## src/rtl/bcd_counter_pkg.sv

```systemverilog
// Shared types and helpers for the multi-digit radix-N up-counter.
// Optional terminal-count output is enabled with the BCD_COUNTER_TC_EN macro.
package bcd_counter_pkg;

  localparam int DIGIT_W = 4;

  typedef logic [DIGIT_W-1:0] digit_t;

  // A 4-bit digit can only hold radix 2..10 without producing non-decimal codes.
  function automatic bit radix_ok(input int base);
    return (base >= 2) && (base <= 10);
  endfunction

  function automatic bit digits_ok(input int digits);
    return digits >= 1;
  endfunction

  function automatic digit_t max_digit(input int base);
    return digit_t'(base - 1);
  endfunction

endpackage

```

## src/rtl/bcd_counter_if.sv

```systemverilog
// Output bundle of bcd_counter: packed digits plus, with BCD_COUNTER_TC_EN,
// the combinational terminal-count flag.
interface bcd_counter_if #(
  parameter int DIGITS = 4
);
  import bcd_counter_pkg::*;

  logic [DIGIT_W*DIGITS-1:0] data;

`ifdef BCD_COUNTER_TC_EN
  logic tc;

  modport master (output data, output tc);
  modport slave  (input  data, input  tc);
`else
  modport master (output data);
  modport slave  (input  data);
`endif

endinterface

```

## src/rtl/bcd_counter_digit.sv

```systemverilog
// One radix-BASE digit register; increments when inc_in is high and wraps
// at BASE-1, raising carry_out in the same cycle.
module bcd_digit
  import bcd_counter_pkg::*;
#(
  parameter int BASE = 10
) (
  input  logic   clk,
  input  logic   rst,
  input  logic   inc_in,
  output digit_t value,
  output logic   carry_out
);

  localparam digit_t MAX = max_digit(BASE);

  logic at_max;

  assign at_max    = (value == MAX);
  assign carry_out = inc_in && at_max;

  always_ff @(posedge clk or negedge rst) begin
    if (!rst) begin
      value <= '0;
    end else if (inc_in) begin
      value <= at_max ? '0 : value + digit_t'(1);
    end
  end

endmodule

```

## src/rtl/bcd_counter.sv

```systemverilog
// Free-running multi-digit up-counter with per-digit radix PARAM_BASE.
// Define BCD_COUNTER_TC_EN to add the terminal-count output tc to the bus.
module bcd_counter
  import bcd_counter_pkg::*;
#(
  parameter int PARAM_DIGITS = 4,
  parameter int PARAM_BASE   = 10
) (
  input  logic          clk,
  input  logic          rst,
  bcd_counter_if.master bus
);

  if (!radix_ok(PARAM_BASE)) begin : g_bad_base
    $error("bcd_counter: PARAM_BASE=%0d outside legal range 2..10", PARAM_BASE);
  end

  if (!digits_ok(PARAM_DIGITS)) begin : g_bad_digits
    $error("bcd_counter: PARAM_DIGITS=%0d must be at least 1", PARAM_DIGITS);
  end

  // carry[i] is the increment enable of digit i; carry[PARAM_DIGITS] means all digits at max.
  logic [PARAM_DIGITS:0]              carry;
  logic [DIGIT_W*PARAM_DIGITS-1:0]    data;

  assign carry[0] = 1'b1;

  for (genvar i = 0; i < PARAM_DIGITS; i++) begin : g_digit
    digit_t value;

    bcd_digit #(
      .BASE (PARAM_BASE)
    ) u_digit (
      .clk       (clk),
      .rst       (rst),
      .inc_in    (carry[i]),
      .value     (value),
      .carry_out (carry[i+1])
    );

    assign data[DIGIT_W*i +: DIGIT_W] = value;
  end

  assign bus.data = data;

`ifdef BCD_COUNTER_TC_EN
  assign bus.tc = rst && carry[PARAM_DIGITS];
`else
  logic wrap_unused;
  assign wrap_unused = carry[PARAM_DIGITS];
`endif

endmodule

```

## src/flat_wrapper.sv

```systemverilog
// flat-port wrapper written by rule: the top's interface ports become plain ports
module bcd_counter_flat import bcd_counter_pkg::*;
#(
  parameter int PARAM_DIGITS = 4,
  parameter int PARAM_BASE   = 10
)
  (clk, rst, bus_data);
  bcd_counter_if #(.DIGITS(4)) bus_i ();
  input  logic clk;
  input  logic rst;
  output wire logic [$bits(bus_i.data)-1:0] bus_data;
  assign bus_data = bus_i.data;
  bcd_counter #(.PARAM_DIGITS(PARAM_DIGITS), .PARAM_BASE(PARAM_BASE)) u_core (.clk(clk), .rst(rst), .bus(bus_i));
endmodule
```

## config.mk

```make
export PLATFORM = ihp-sg13g2
export DESIGN_NAME = bcd_counter_flat
export DESIGN_NICKNAME = d
export VERILOG_FILES = /design/src/rtl/bcd_counter_pkg.sv /design/src/rtl/bcd_counter_if.sv /design/src/rtl/bcd_counter_digit.sv /design/src/rtl/bcd_counter.sv /design/src/flat_wrapper.sv
export SDC_FILE = /design/constraint.sdc
export NUM_CORES = 1
export LEC_CHECK = 0
export BUFFER_PORTS_ARGS = -buffer_cell sg13g2_buf_2
export CORE_AREA = 18 18 81 84
export DETAILED_ROUTE_END_ITERATION = 16
export DIE_AREA = 0 0 99 102
export GPL_ROUTABILITY_DRIVEN = 1
export MAX_ROUTING_LAYER = Metal4
export PLACE_DENSITY = 0.65
export SLEW_MARGIN = 20
export SYNTH_ARGS = -nofsm -noshare
export SYNTH_HDL_FRONTEND = slang
export SYNTH_SLANG_ARGS = --single-unit
```

## constraint.sdc

```tcl
create_clock -name clk -period 2.87 [get_ports clk]
set_input_delay 0.574 -clock clk [delete_from_list [all_inputs] [get_ports clk]]
set_output_delay 0.574 -clock clk [all_outputs]
set_load 0.005 [all_outputs]
```

==> results.tsv, run 1 <==
stage	metric	value	unit
routing	wl_per_cell	22.1	um
routing	finalWirelength	2.32	mm
pwr	p_total	0.000377	W
global_routing	first_global_vias	644	
timing	tightest_slew	0.219	ns
global_routing	grt.overflow.total	0	
timing	final_max_slew_viol_count	0	
timing	timing.slew.headroom	91.3	%
clocking	cts_setup_buffers	0	
timing	hold_slack	0.299	ns
pwr	power.density	224	nW/um^2
finish	final_layout_size_suffix_gt1_share	30.5	%
finish	finalNetCount	109	
routing	vias_per_cell	5.86	
finish	fillcell_total	266	
outcome	status	finished, final reports clean	
floorplanning	fp.coreArea	4010	um^2
yosys	synth.yosys.seq_area_share	52.9	%
global_routing	grt_use_total	4.90	%
finish	max_flop_register	u_core.g_digit.u_digit.value	
clocking	root_buffer	sg13g2_buf_2	
clocking	cts.repair.resized	0	
floorplanning	design.die.area	10100	um^2
yosys	yosys_warnings	1	
timing	setup_total_negative_slack	0	ns
floorplanning	chipHeight	102	um
clocking	clk_pin_slew_worst_paths	0.05	ns
clocking	cts-htree-levels	2	
worst_setup_path	worst_r2r_startpoint	u_core.g_digit[0].u_digit.value[0]	
clocking	cts_made_buffers	5	
routing	drt_iter0_markers	18	
global_routing	maximum_number_of_pins_on_one_net_before_global_route_repair	9	
place	place.port_buffers	17	
worst_setup_path	timing_worst_setup_path_type	reg -> reg	
clocking	tritoncts	built	
timing	fanout_violations	0	
floorplanning	initial_util	36.9	%
routing	count_of_tritonroute_iterations_in_the_first_routing_pass	4	
timing	report.final.setup_viol	0	
worst_setup_path	timing.critical_path.mode_cell	sg13g2_nand3_1	
place	globalplace.congestion	0.591	
worst_setup_path	endpoint_kind_of_the_worst_setup_timing_path	register	
finish	largest_register_ffs	16	
yosys	number_of_register_bits_inferred_by_synthesis	16	
timing	period_minus_slack	1.24	ns
min_path	min_delay_worst_type	reg -> reg	
routing	via_count	615	
run	maxCapViolations	0	
worst_setup_path	r2r.worst_path.cells	5	
global_routing	antenna_violations_before_repair	0	
timing	finClkSkew	0.00523	ns
worst_setup_path	cp-start-kind	register	
floorplanning	num_io_pins	18	
floorplanning	rows	17	
floorplanning	well_tap_count	0	
yosys	synth.lib_cells_used.distinct	25	
clocking	cts_hold_buf	0	
timing	max_clock_freq	0.808	GHz
worst_setup_path	worstPathRequired	2.92	ns
timing	timing.final.crit_share	43.1	%
yosys	netlist_instances	81	
worst_setup_path	timing.critical_path.arrival	1.29	ns
worst_setup_path	worstPathMaxFanout	8	
yosys	syn_nets	83	
routing	postRouteAntennaNets	0	
worst_setup_path	critical_path.slowest_cell	sg13g2_dfrbpq_1	
yosys	syn_avg_cell_area	18.3	um^2
min_path	whs_path_depth	1	
pwr	power_leakage	150	nW
yosys	synth_area	1480	um^2
worst_setup_path	cpPeakStageDelay	0.25	ns
place	dp_hpwl	1.82	mm
clocking	max-clock-path-buffers	2	
pwr	vdd_ir_drop_max	2.13	mV
finish	antenna_cells	0	
clocking	worstSkewPairLatency	0.18	ns
timing	rsz0062_at_grt	no	
worst_setup_path	r2r_end	u_core.g_digit[2].u_digit.value[3]	
finish	syn_to_final_growth	14.0	%
worst_setup_path	timing.critical_path.cells	nor2b_2 > nand3_1 > buf_1 > or4_1 > nand3_1	
min_path	end_of_the_worst_hold_path	u_core.g_digit[3].u_digit.value[0]	
clocking	cts.sinks	16	
global_routing	grt_pass1_wl	3.82	mm
routing	detail_route.drc_violations	0	
worst_setup_path	timing.reg2reg.setup_slack	1.63	ns
min_path	hold_start	u_core.g_digit[3].u_digit.value[0]	
timing	hold_viol_final	0	
finish	largest_registers_ranked_by_flip_flop_count	u_core.g_digit.u_digit.value (16)	
floorplanning	dieWidth	99	um
-- where the power goes --
group	total, W	switching [W]	internal (W)
Sequential	0.000296	0	0.000296
Clock	0.0000783	0.0000438	0.0000343
Combinational	0.00000358	0.00000281	0.000000756
Total	0.000377	0.0000466	0.000331
-- critical path, delay by kind of cell (launching register included) --
family                 cells  cell delay (ns)
and+or+nand+nor            4             0.65
buffers and inverters      1             0.22
DFF                        1             0.25
-- cell usage in the layout (no fill, tap or decap), drive strengths merged --
cell type and instances:
dfrbpq 16, xor2 3, buf 25, nand3 4, nand2b 4, nand4 1, o21ai 8, a22oi 2
nand2 6, a21o 1, nand3b 1, xnor2 4, nor2 2, or4 2, nor4 1, inv 6
or3 1, a21oi 2, and3 2, nor3 3, nor2b 10, mux2 1
-- layout make-up --
cell class              instances  area, um^2  area share, %
repair buffers                 20         176           10.4
inverters                       6        32.7           1.94
flip-flops and latches         16         784           46.5
clock buffers                   5        45.4           2.69
multi-input cells              58         650           38.5
-- worst max-delay path by stage --
stage,from,end,slack (ns),cells past startpoint
after floorplan,u_core.g_digit[0].u_digit.value[0],u_core.g_digit[3].u_digit.value[1],1.92,5
after global placement,rst,u_core.g_digit[3].u_digit.value[3],1.61,3
after detailed placement,rst,u_core.g_digit[3].u_digit.value[3],1.59,3
after CTS,u_core.g_digit[0].u_digit.value[0],u_core.g_digit[2].u_digit.value[3],1.62,5
after global routing,u_core.g_digit[0].u_digit.value[0],u_core.g_digit[3].u_digit.value[0],1.53,5
final,u_core.g_digit[0].u_digit.value[0],u_core.g_digit[2].u_digit.value[3],1.63,5
-- Yosys cell counts, drive strengths merged --
library cell	count	area, um^2
mux2	1	18.1
xor2	3	43.5
nor3	3	49.0
nor2	2	18.1
nor4	1	21.8
or3	1	12.7
inv	6	32.7
nor2b	10	105
a21oi	2	18.1
nand2	6	47.2
a22oi	2	21.7
o21ai	8	72.6
a21o	1	12.7
nand2b	4	36.3
nand3	4	36.3
buf	1	14.5
nand3b	1	12.7
dfrbpq	16	784
and3	2	25.4
or4	2	29.0
nand4	1	10.9
xnor2	4	58.1
-- per-layer routing --
layer	up-vias	part of all wire, %	global-route usage (%)	routed length (um)
Metal1	337	-	-	-
Metal2	274	56	8.89	1300
Metal3	4	44	5.61	1020
Metal4	0	0.26	0	6
Metal5	-	0	-	0
-- stage by stage --
| stage | area, um^2 | setup slack [ns] | std cells | utilization (%) |
|---|---|---|---|---|
| 4_1_cts | 1690 | 1.62 | 105 | 42.1 |
| 3_5_place_dp | 1640 | 1.59 | 100 | 41.0 |
| 3_3_place_gp | 1640 | 1.61 | 100 | 41.0 |
| 5_1_grt | 1690 | 1.53 | 105 | 42.1 |
| 2_1_floorplan | 1480 | 1.92 | 81 | - |
| 6_report | 1690 | 1.63 | 105 | 42.1 |
-- cell families after synthesis --
family / share of synthesized area [%]
multiplexers: 1.23
XOR/XNOR: 6.86
AO/OA/AOI/OAI: 8.45
flip-flops: 52.9
buffers and inverters: 3.19
AND/OR/NAND/NOR: 27.3
Note: power is estimated with default switching activity, not from simulation.
==> run 2: changes to the inputs <==
- PLACE_DENSITY: 0.65 -> 0.67
- clock period: 2.87 -> 1.1 ns (I/O delays scaled with it)
==> results.tsv, run 2 (synthesis gave the netlist of run 1 again) <==
stage	metric	value	unit	change
timing	finClkSkew	0.00286	ns	-0.00237 ns
clocking	cts_made_buffers	5		unchanged
finish	layout_commonest_cell	sg13g2_buf_2		
finish	finalNetCount	113		+3.7%
worst_setup_path	timing.critical_path.mode_cell	sg13g2_nand3_1		
worst_setup_path	worstPathMaxFanout	5		-3
routing	wl_per_cell	21.7	um	-2.0%
routing	count_of_tritonroute_iterations_in_the_first_routing_pass	4		unchanged
pwr	power.density	580	nW/um^2	+160%
place	globalplace.congestion	0.607		+2.8%
pwr	vdd_ir_drop_max	2.94	mV	+38%
finish	max_flop_register	u_core.g_digit.u_digit.value		
worst_setup_path	cpPeakStageDelay	0.22	ns	-0.03 ns
floorplanning	chipHeight	102	um	unchanged
finish	syn_to_final_growth	16.1	%	
worst_setup_path	timing.critical_path.buf_inv	1		unchanged
routing	postRouteAntennaNets	0		unchanged
worst_setup_path	timing.critical_path.cells	nor2b_2 > nand3_1 > buf_1 > or4_1 > nand3_1		
worst_setup_path	critical_path.slowest_cell	sg13g2_or4_1		
global_routing	grt_pass1_wl	3.94	mm	+3.0%
run	maxCapViolations	0		unchanged
finish	fin_area	1720	um^2	+1.8%
floorplanning	rows	17		unchanged
floorplanning	design.die.area	10100	um^2	unchanged
timing	rsz0062_at_grt	no		
clocking	clk_pin_slew_worst_paths	0.05	ns	about the same
global_routing	grt.overflow.total	0		unchanged
finish	largest_register_ffs	16		unchanged
global_routing	antenna_violations_before_repair	0		unchanged
global_routing	maximum_number_of_pins_on_one_net_before_global_route_repair	9		unchanged
floorplanning	initial_util	36.9	%	unchanged
clocking	root_buffer	sg13g2_buf_2		
clocking	worstSkewPairLatency	0.19	ns	about the same
floorplanning	dieWidth	99	um	unchanged
finish	largest_registers_ranked_by_flip_flop_count	u_core.g_digit.u_digit.value (16)		
place	place.port_buffers	17		unchanged
floorplanning	num_io_pins	18		unchanged
floorplanning	fp.coreArea	4010	um^2	unchanged
timing	fanout_violations	0		unchanged
worst_setup_path	worstPathRequired	1.17	ns	-1.75 ns
worst_setup_path	endpoint_kind_of_the_worst_setup_timing_path	register		
clocking	max-clock-path-buffers	2		unchanged
clocking	cts.sinks	16		unchanged
global_routing	grt_use_total	5.08	%	+0.19 points
worst_setup_path	timing.critical_path.max_delay_family	simple AND/OR/NAND/NOR gates		
worst_setup_path	timing_worst_setup_path_type	reg -> reg		
clocking	cts-htree-levels	2		unchanged
finish	final_layout_size_suffix_gt1_share	30.3	%	-0.20 points
timing	max_clock_freq	1.02	GHz	+26%
timing	timing.final.crit_share	89.3	%	+46 points
routing	detail_route.drc_violations	0		unchanged
finish	antenna_cells	0		unchanged
routing	drt_iter0_markers	43		+25
timing	timing.slew.headroom	91.3	%	about the same
global_routing	first_global_vias	685		+6.4%
timing	report.final.setup_viol	0		unchanged
finish	most-common-layout-cells	sg13g2_buf_2 (23), sg13g2_dfrbpq_1 (16), sg13g2_o21ai_1 (8)		
timing	setup_total_negative_slack	0	ns	unchanged
routing	vias_per_cell	5.86		about the same
routing	finalWirelength	2.36	mm	+1.8%
routing	via_count	639		+3.9%
timing	tightest_slew	0.218	ns	-0.000836 ns
place	dpl_cell_area	1670	um^2	+1.8%
place	dp_hpwl	1.82	mm	+0.20%
clocking	cts_setup_buffers	0		unchanged
floorplanning	well_tap_count	0		unchanged
timing	period_minus_slack	0.982	ns	-0.255 ns
clocking	tritoncts	built		
pwr	power_leakage	150	nW	+0.33%
worst_setup_path	timing.critical_path.arrival	1.05	ns	-0.24 ns
timing	hold_viol_final	0		unchanged
min_path	min_delay_worst_type	in -> async		
timing	final_max_slew_viol_count	0		unchanged
worst_setup_path	cp-start-kind	register		
outcome	status	finished, final reports clean		
run 2: cell count changes in the layout (fill, tap and decap cells not counted), sizes merged:
cell,delta
buf,+4
run 2: layout make-up:
class / instances / area [um^2]
fillers: 248 / 2290
flip-flops and latches: 16 / 784
multi-input cells: 58 / 650
repair buffers: 24 / 207
clock buffers: 5 / 45.4
inverters: 6 / 32.7
run 2: per-stage QoR:
stage	util (%)	setup WS (ns)	hold slack [ns]	instances	total power, W
2_1_floorplan	-	0.153	0.271	81	0.000782
3_3_place_gp	41.7	0.132	0.281	104	0.000791
3_5_place_dp	41.7	0.0907	0.286	104	0.000791
4_1_cts	42.8	0.0796	0.199	109	0.00100
5_1_grt	42.9	0.0164	0.183	109	0.00103
6_report	42.9	0.118	0.205	109	0.000997
run 2: metal layers:
layer	global-route usage [%]	vias up	wire [um]
Metal3	6.28	10	1140
Metal4	0.0940	0	35
Metal1	-	345	-
Metal5	-	-	0
Metal2	8.56	284	1190
run 2: repair_timing:
item,in CTS,in global routing
endpoints found under the setup margin,0,4
hold buffers,0,0
resized for setup,0,1
endpoints found under the hold margin,0,0
run 2: final timing paths:
check,from,end,slack [ns],cells after the start
setup / recovery,u_core.g_digit[0].u_digit.value[3],u_core.g_digit[3].u_digit.value[3],0.12,5
hold / removal,rst,u_core.g_digit[0].u_digit.value[2],0.20,1
setup reg to reg,u_core.g_digit[0].u_digit.value[3],u_core.g_digit[3].u_digit.value[3],0.12,5
hold reg to reg,u_core.g_digit[3].u_digit.value[0],u_core.g_digit[3].u_digit.value[0],0.29,1
max in group asynchronous,rst,u_core.g_digit[3].u_digit.value[3],0.62,2
min in group clk,u_core.g_digit[3].u_digit.value[0],u_core.g_digit[3].u_digit.value[0],0.29,1
run 2: power breakdown:
group / total [W] / switching [W] / internal [W]
Clock: 0.000217 / 0.000127 / 0.0000898
Combinational: 0.00000965 / 0.00000764 / 0.00000200
Sequential: 0.000771 / 0 / 0.000771
==> run 3: changes to the inputs <==
- CELL_PAD_IN_SITES_DETAIL_PLACEMENT: default -> 0
- CELL_PAD_IN_SITES_GLOBAL_PLACEMENT: default -> 1
- PLACE_DENSITY: 0.67 -> 0.8
==> results.tsv, run 3 (synthesis gave the netlist of run 1 again) <==
stage	metric	value	unit	change
outcome	status	finished, final reports clean		
timing	max_clock_freq	0.989	GHz	-2.9%
global_routing	antenna_violations_before_repair	0		unchanged
min_path	min_delay_worst_type	in -> async		
finish	finalNetCount	113		unchanged
clocking	clk_pin_slew_worst_paths	0.05	ns	about the same
pwr	power.density	577	nW/um^2	-0.52%
worst_setup_path	timing.reg2reg.setup_slack	0.09	ns	-0.03 ns
timing	finClkSkew	0.00272	ns	-0.000135 ns
floorplanning	initial_util	36.9	%	unchanged
place	pre_cts_worst_setup_slack	0.0523	ns	-0.0384 ns
global_routing	maximum_number_of_pins_on_one_net_before_global_route_repair	9		unchanged
finish	layout.core_utilization	42.9	%	+0.045 points
routing	finalWirelength	2.31	mm	-2.1%
pwr	power_leakage	150	nW	-0.23%
finish	max_flop_register	u_core.g_digit.u_digit.value		
global_routing	grt_pass1_wl	3.91	mm	-0.74%
timing	timing.final.crit_share	91.9	%	+2.6 points
timing	period_minus_slack	1.01	ns	+0.0289 ns
worst_setup_path	worstPathMaxFanout	7		+2
run	maxCapViolations	0		unchanged
place	globalplace.congestion	0.590		-2.7%
timing	setup_total_negative_slack	0	ns	unchanged
routing	count_of_tritonroute_iterations_in_the_first_routing_pass	4		unchanged
floorplanning	dieWidth	99	um	unchanged
place	place.port_buffers	17		unchanged
clocking	worstSkewPairLatency	0.18	ns	about the same
timing	tightest_slew	0.188	ns	-0.0296 ns
worst_setup_path	cp-start-kind	register		
clocking	cts.sinks	16		unchanged
finish	largest_register_ffs	16		unchanged
timing	setup_slack	0.0890	ns	-0.0289 ns
worst_setup_path	worstPathRequired	1.17	ns	about the same
routing	vias_per_cell	5.70		-2.8%
place	dp_hpwl	1.83	mm	+0.18%
clocking	tritoncts	built		
global_routing	first_global_vias	677		-1.2%
finish	largest_registers_ranked_by_flip_flop_count	u_core.g_digit.u_digit.value (16)		
floorplanning	num_io_pins	18		unchanged
routing	detail_route.drc_violations	0		unchanged
timing	timing.slew.headroom	92.5	%	+1.2 points
clocking	cts_made_buffers	5		unchanged
timing	hold_viol_final	0		unchanged
floorplanning	fp.coreArea	4010	um^2	unchanged
pwr	vdd_ir_drop_max	1.77	mV	-40%
global_routing	grt.overflow.total	0		unchanged
finish	syn_to_final_growth	16.2	%	
worst_setup_path	r2r.worst_path.cells	5		unchanged
floorplanning	chipHeight	102	um	unchanged
worst_setup_path	timing.critical_path.arrival	1.08	ns	+0.03 ns
timing	report.final.setup_viol	0		unchanged
worst_setup_path	r2r_end	u_core.g_digit[2].u_digit.value[3]		
routing	via_count	621		-2.8%
finish	antenna_cells	0		unchanged
floorplanning	well_tap_count	0		unchanged
global_routing	grt_use_total	5.10	%	+0.014 points
worst_setup_path	endpoint_kind_of_the_worst_setup_timing_path	register		
routing	drt_iter0_markers	26		-40%
timing	fanout_violations	0		unchanged
floorplanning	design.die.area	10100	um^2	unchanged
timing	final_max_slew_viol_count	0		unchanged
finish	most-common-layout-cells	sg13g2_buf_2 (24), sg13g2_dfrbpq_1 (16), sg13g2_o21ai_1 (8), sg13g2_inv_1 (6), sg13g2_nor2b_1 (6)		
worst_setup_path	timing_worst_setup_path_type	reg -> reg		
clocking	cts-htree-levels	2		unchanged
clocking	max-clock-path-buffers	2		unchanged
worst_setup_path	worst_r2r_startpoint	u_core.g_digit[0].u_digit.value[3]		
routing	wl_per_cell	21.2	um	-2.1%
finish	final_layout_size_suffix_gt1_share	31.2	%	+0.92 points
routing	postRouteAntennaNets	0		unchanged
finish	fillcell_total	252		+1.6%
finish	layout_commonest_cell	sg13g2_buf_2		
clocking	root_buffer	sg13g2_buf_2		
timing	rsz0062_at_grt	no		
floorplanning	rows	17		unchanged
==> run 3: through the flow <==
step           std cells  power, W  instance area, um^2  hold slack (ns)
6_report             109  0.000993                 1720            0.226
3_5_place_dp         104  0.000792                 1670            0.278
4_1_cts              109   0.00100                 1720            0.220
2_1_floorplan         81  0.000782                 1480            0.271
3_3_place_gp         104  0.000791                 1670            0.277
5_1_grt              109   0.00103                 1720            0.202
==> run 3: final cells by class <==
type                       instances  area, um^2  area share (%)
inverter                           6        32.7            1.90
clock buffer                       5        45.4            2.64
timing repair buffer              24         209            12.1
sequential                        16         784            45.6
multi-input combinational         58         650            37.8
==> run 3: repair_timing <==
item,CTS,global route
hold buffers,0,0
endpoints found under the setup margin,0,4
resized for setup,0,1
setup buffers,0,0
==> run 3: worst max-delay path, cell delays in order (launching register included) <==
cell and delay, ns:
sg13g2_dfrbpq_1 0.21, sg13g2_nor2b_2 0.15, sg13g2_nand3_1 0.13, sg13g2_buf_2 0.15, sg13g2_or4_1 0.21, sg13g2_nand3_1 0.04
==> run 3: how the worst max path moves through the flow <==
stage,start,to,cells past startpoint
CTS,u_core.g_digit[0].u_digit.value[3],u_core.g_digit[2].u_digit.value[3],5
finish,u_core.g_digit[0].u_digit.value[3],u_core.g_digit[2].u_digit.value[3],5
global placement,u_core.g_digit[0].u_digit.value[3],u_core.g_digit[2].u_digit.value[3],5
detailed placement,u_core.g_digit[0].u_digit.value[3],u_core.g_digit[2].u_digit.value[3],5
floorplan,u_core.g_digit[0].u_digit.value[0],u_core.g_digit[3].u_digit.value[1],5
global route,u_core.g_digit[0].u_digit.value[3],u_core.g_digit[2].u_digit.value[3],5
==> run 3: routing by layer <==
metal / routed length [um] / global-route usage, % / part of all wire, % / up-vias
Metal1: - / - / - / 344
Metal2: 1200 / 8.51 / 52 / 271
Metal3: 1080 / 6.43 / 47 / 6
Metal4: 31 / 0 / 1.3 / 0
Metal5: 0 / - / 0 / -
==> run 3: where the power goes <==
part	switching [W]	internal (W)
clock	0.000122	0.0000897
sequential	0	0.000771
combinational	0.00000750	0.00000241
total	0.000130	0.000863
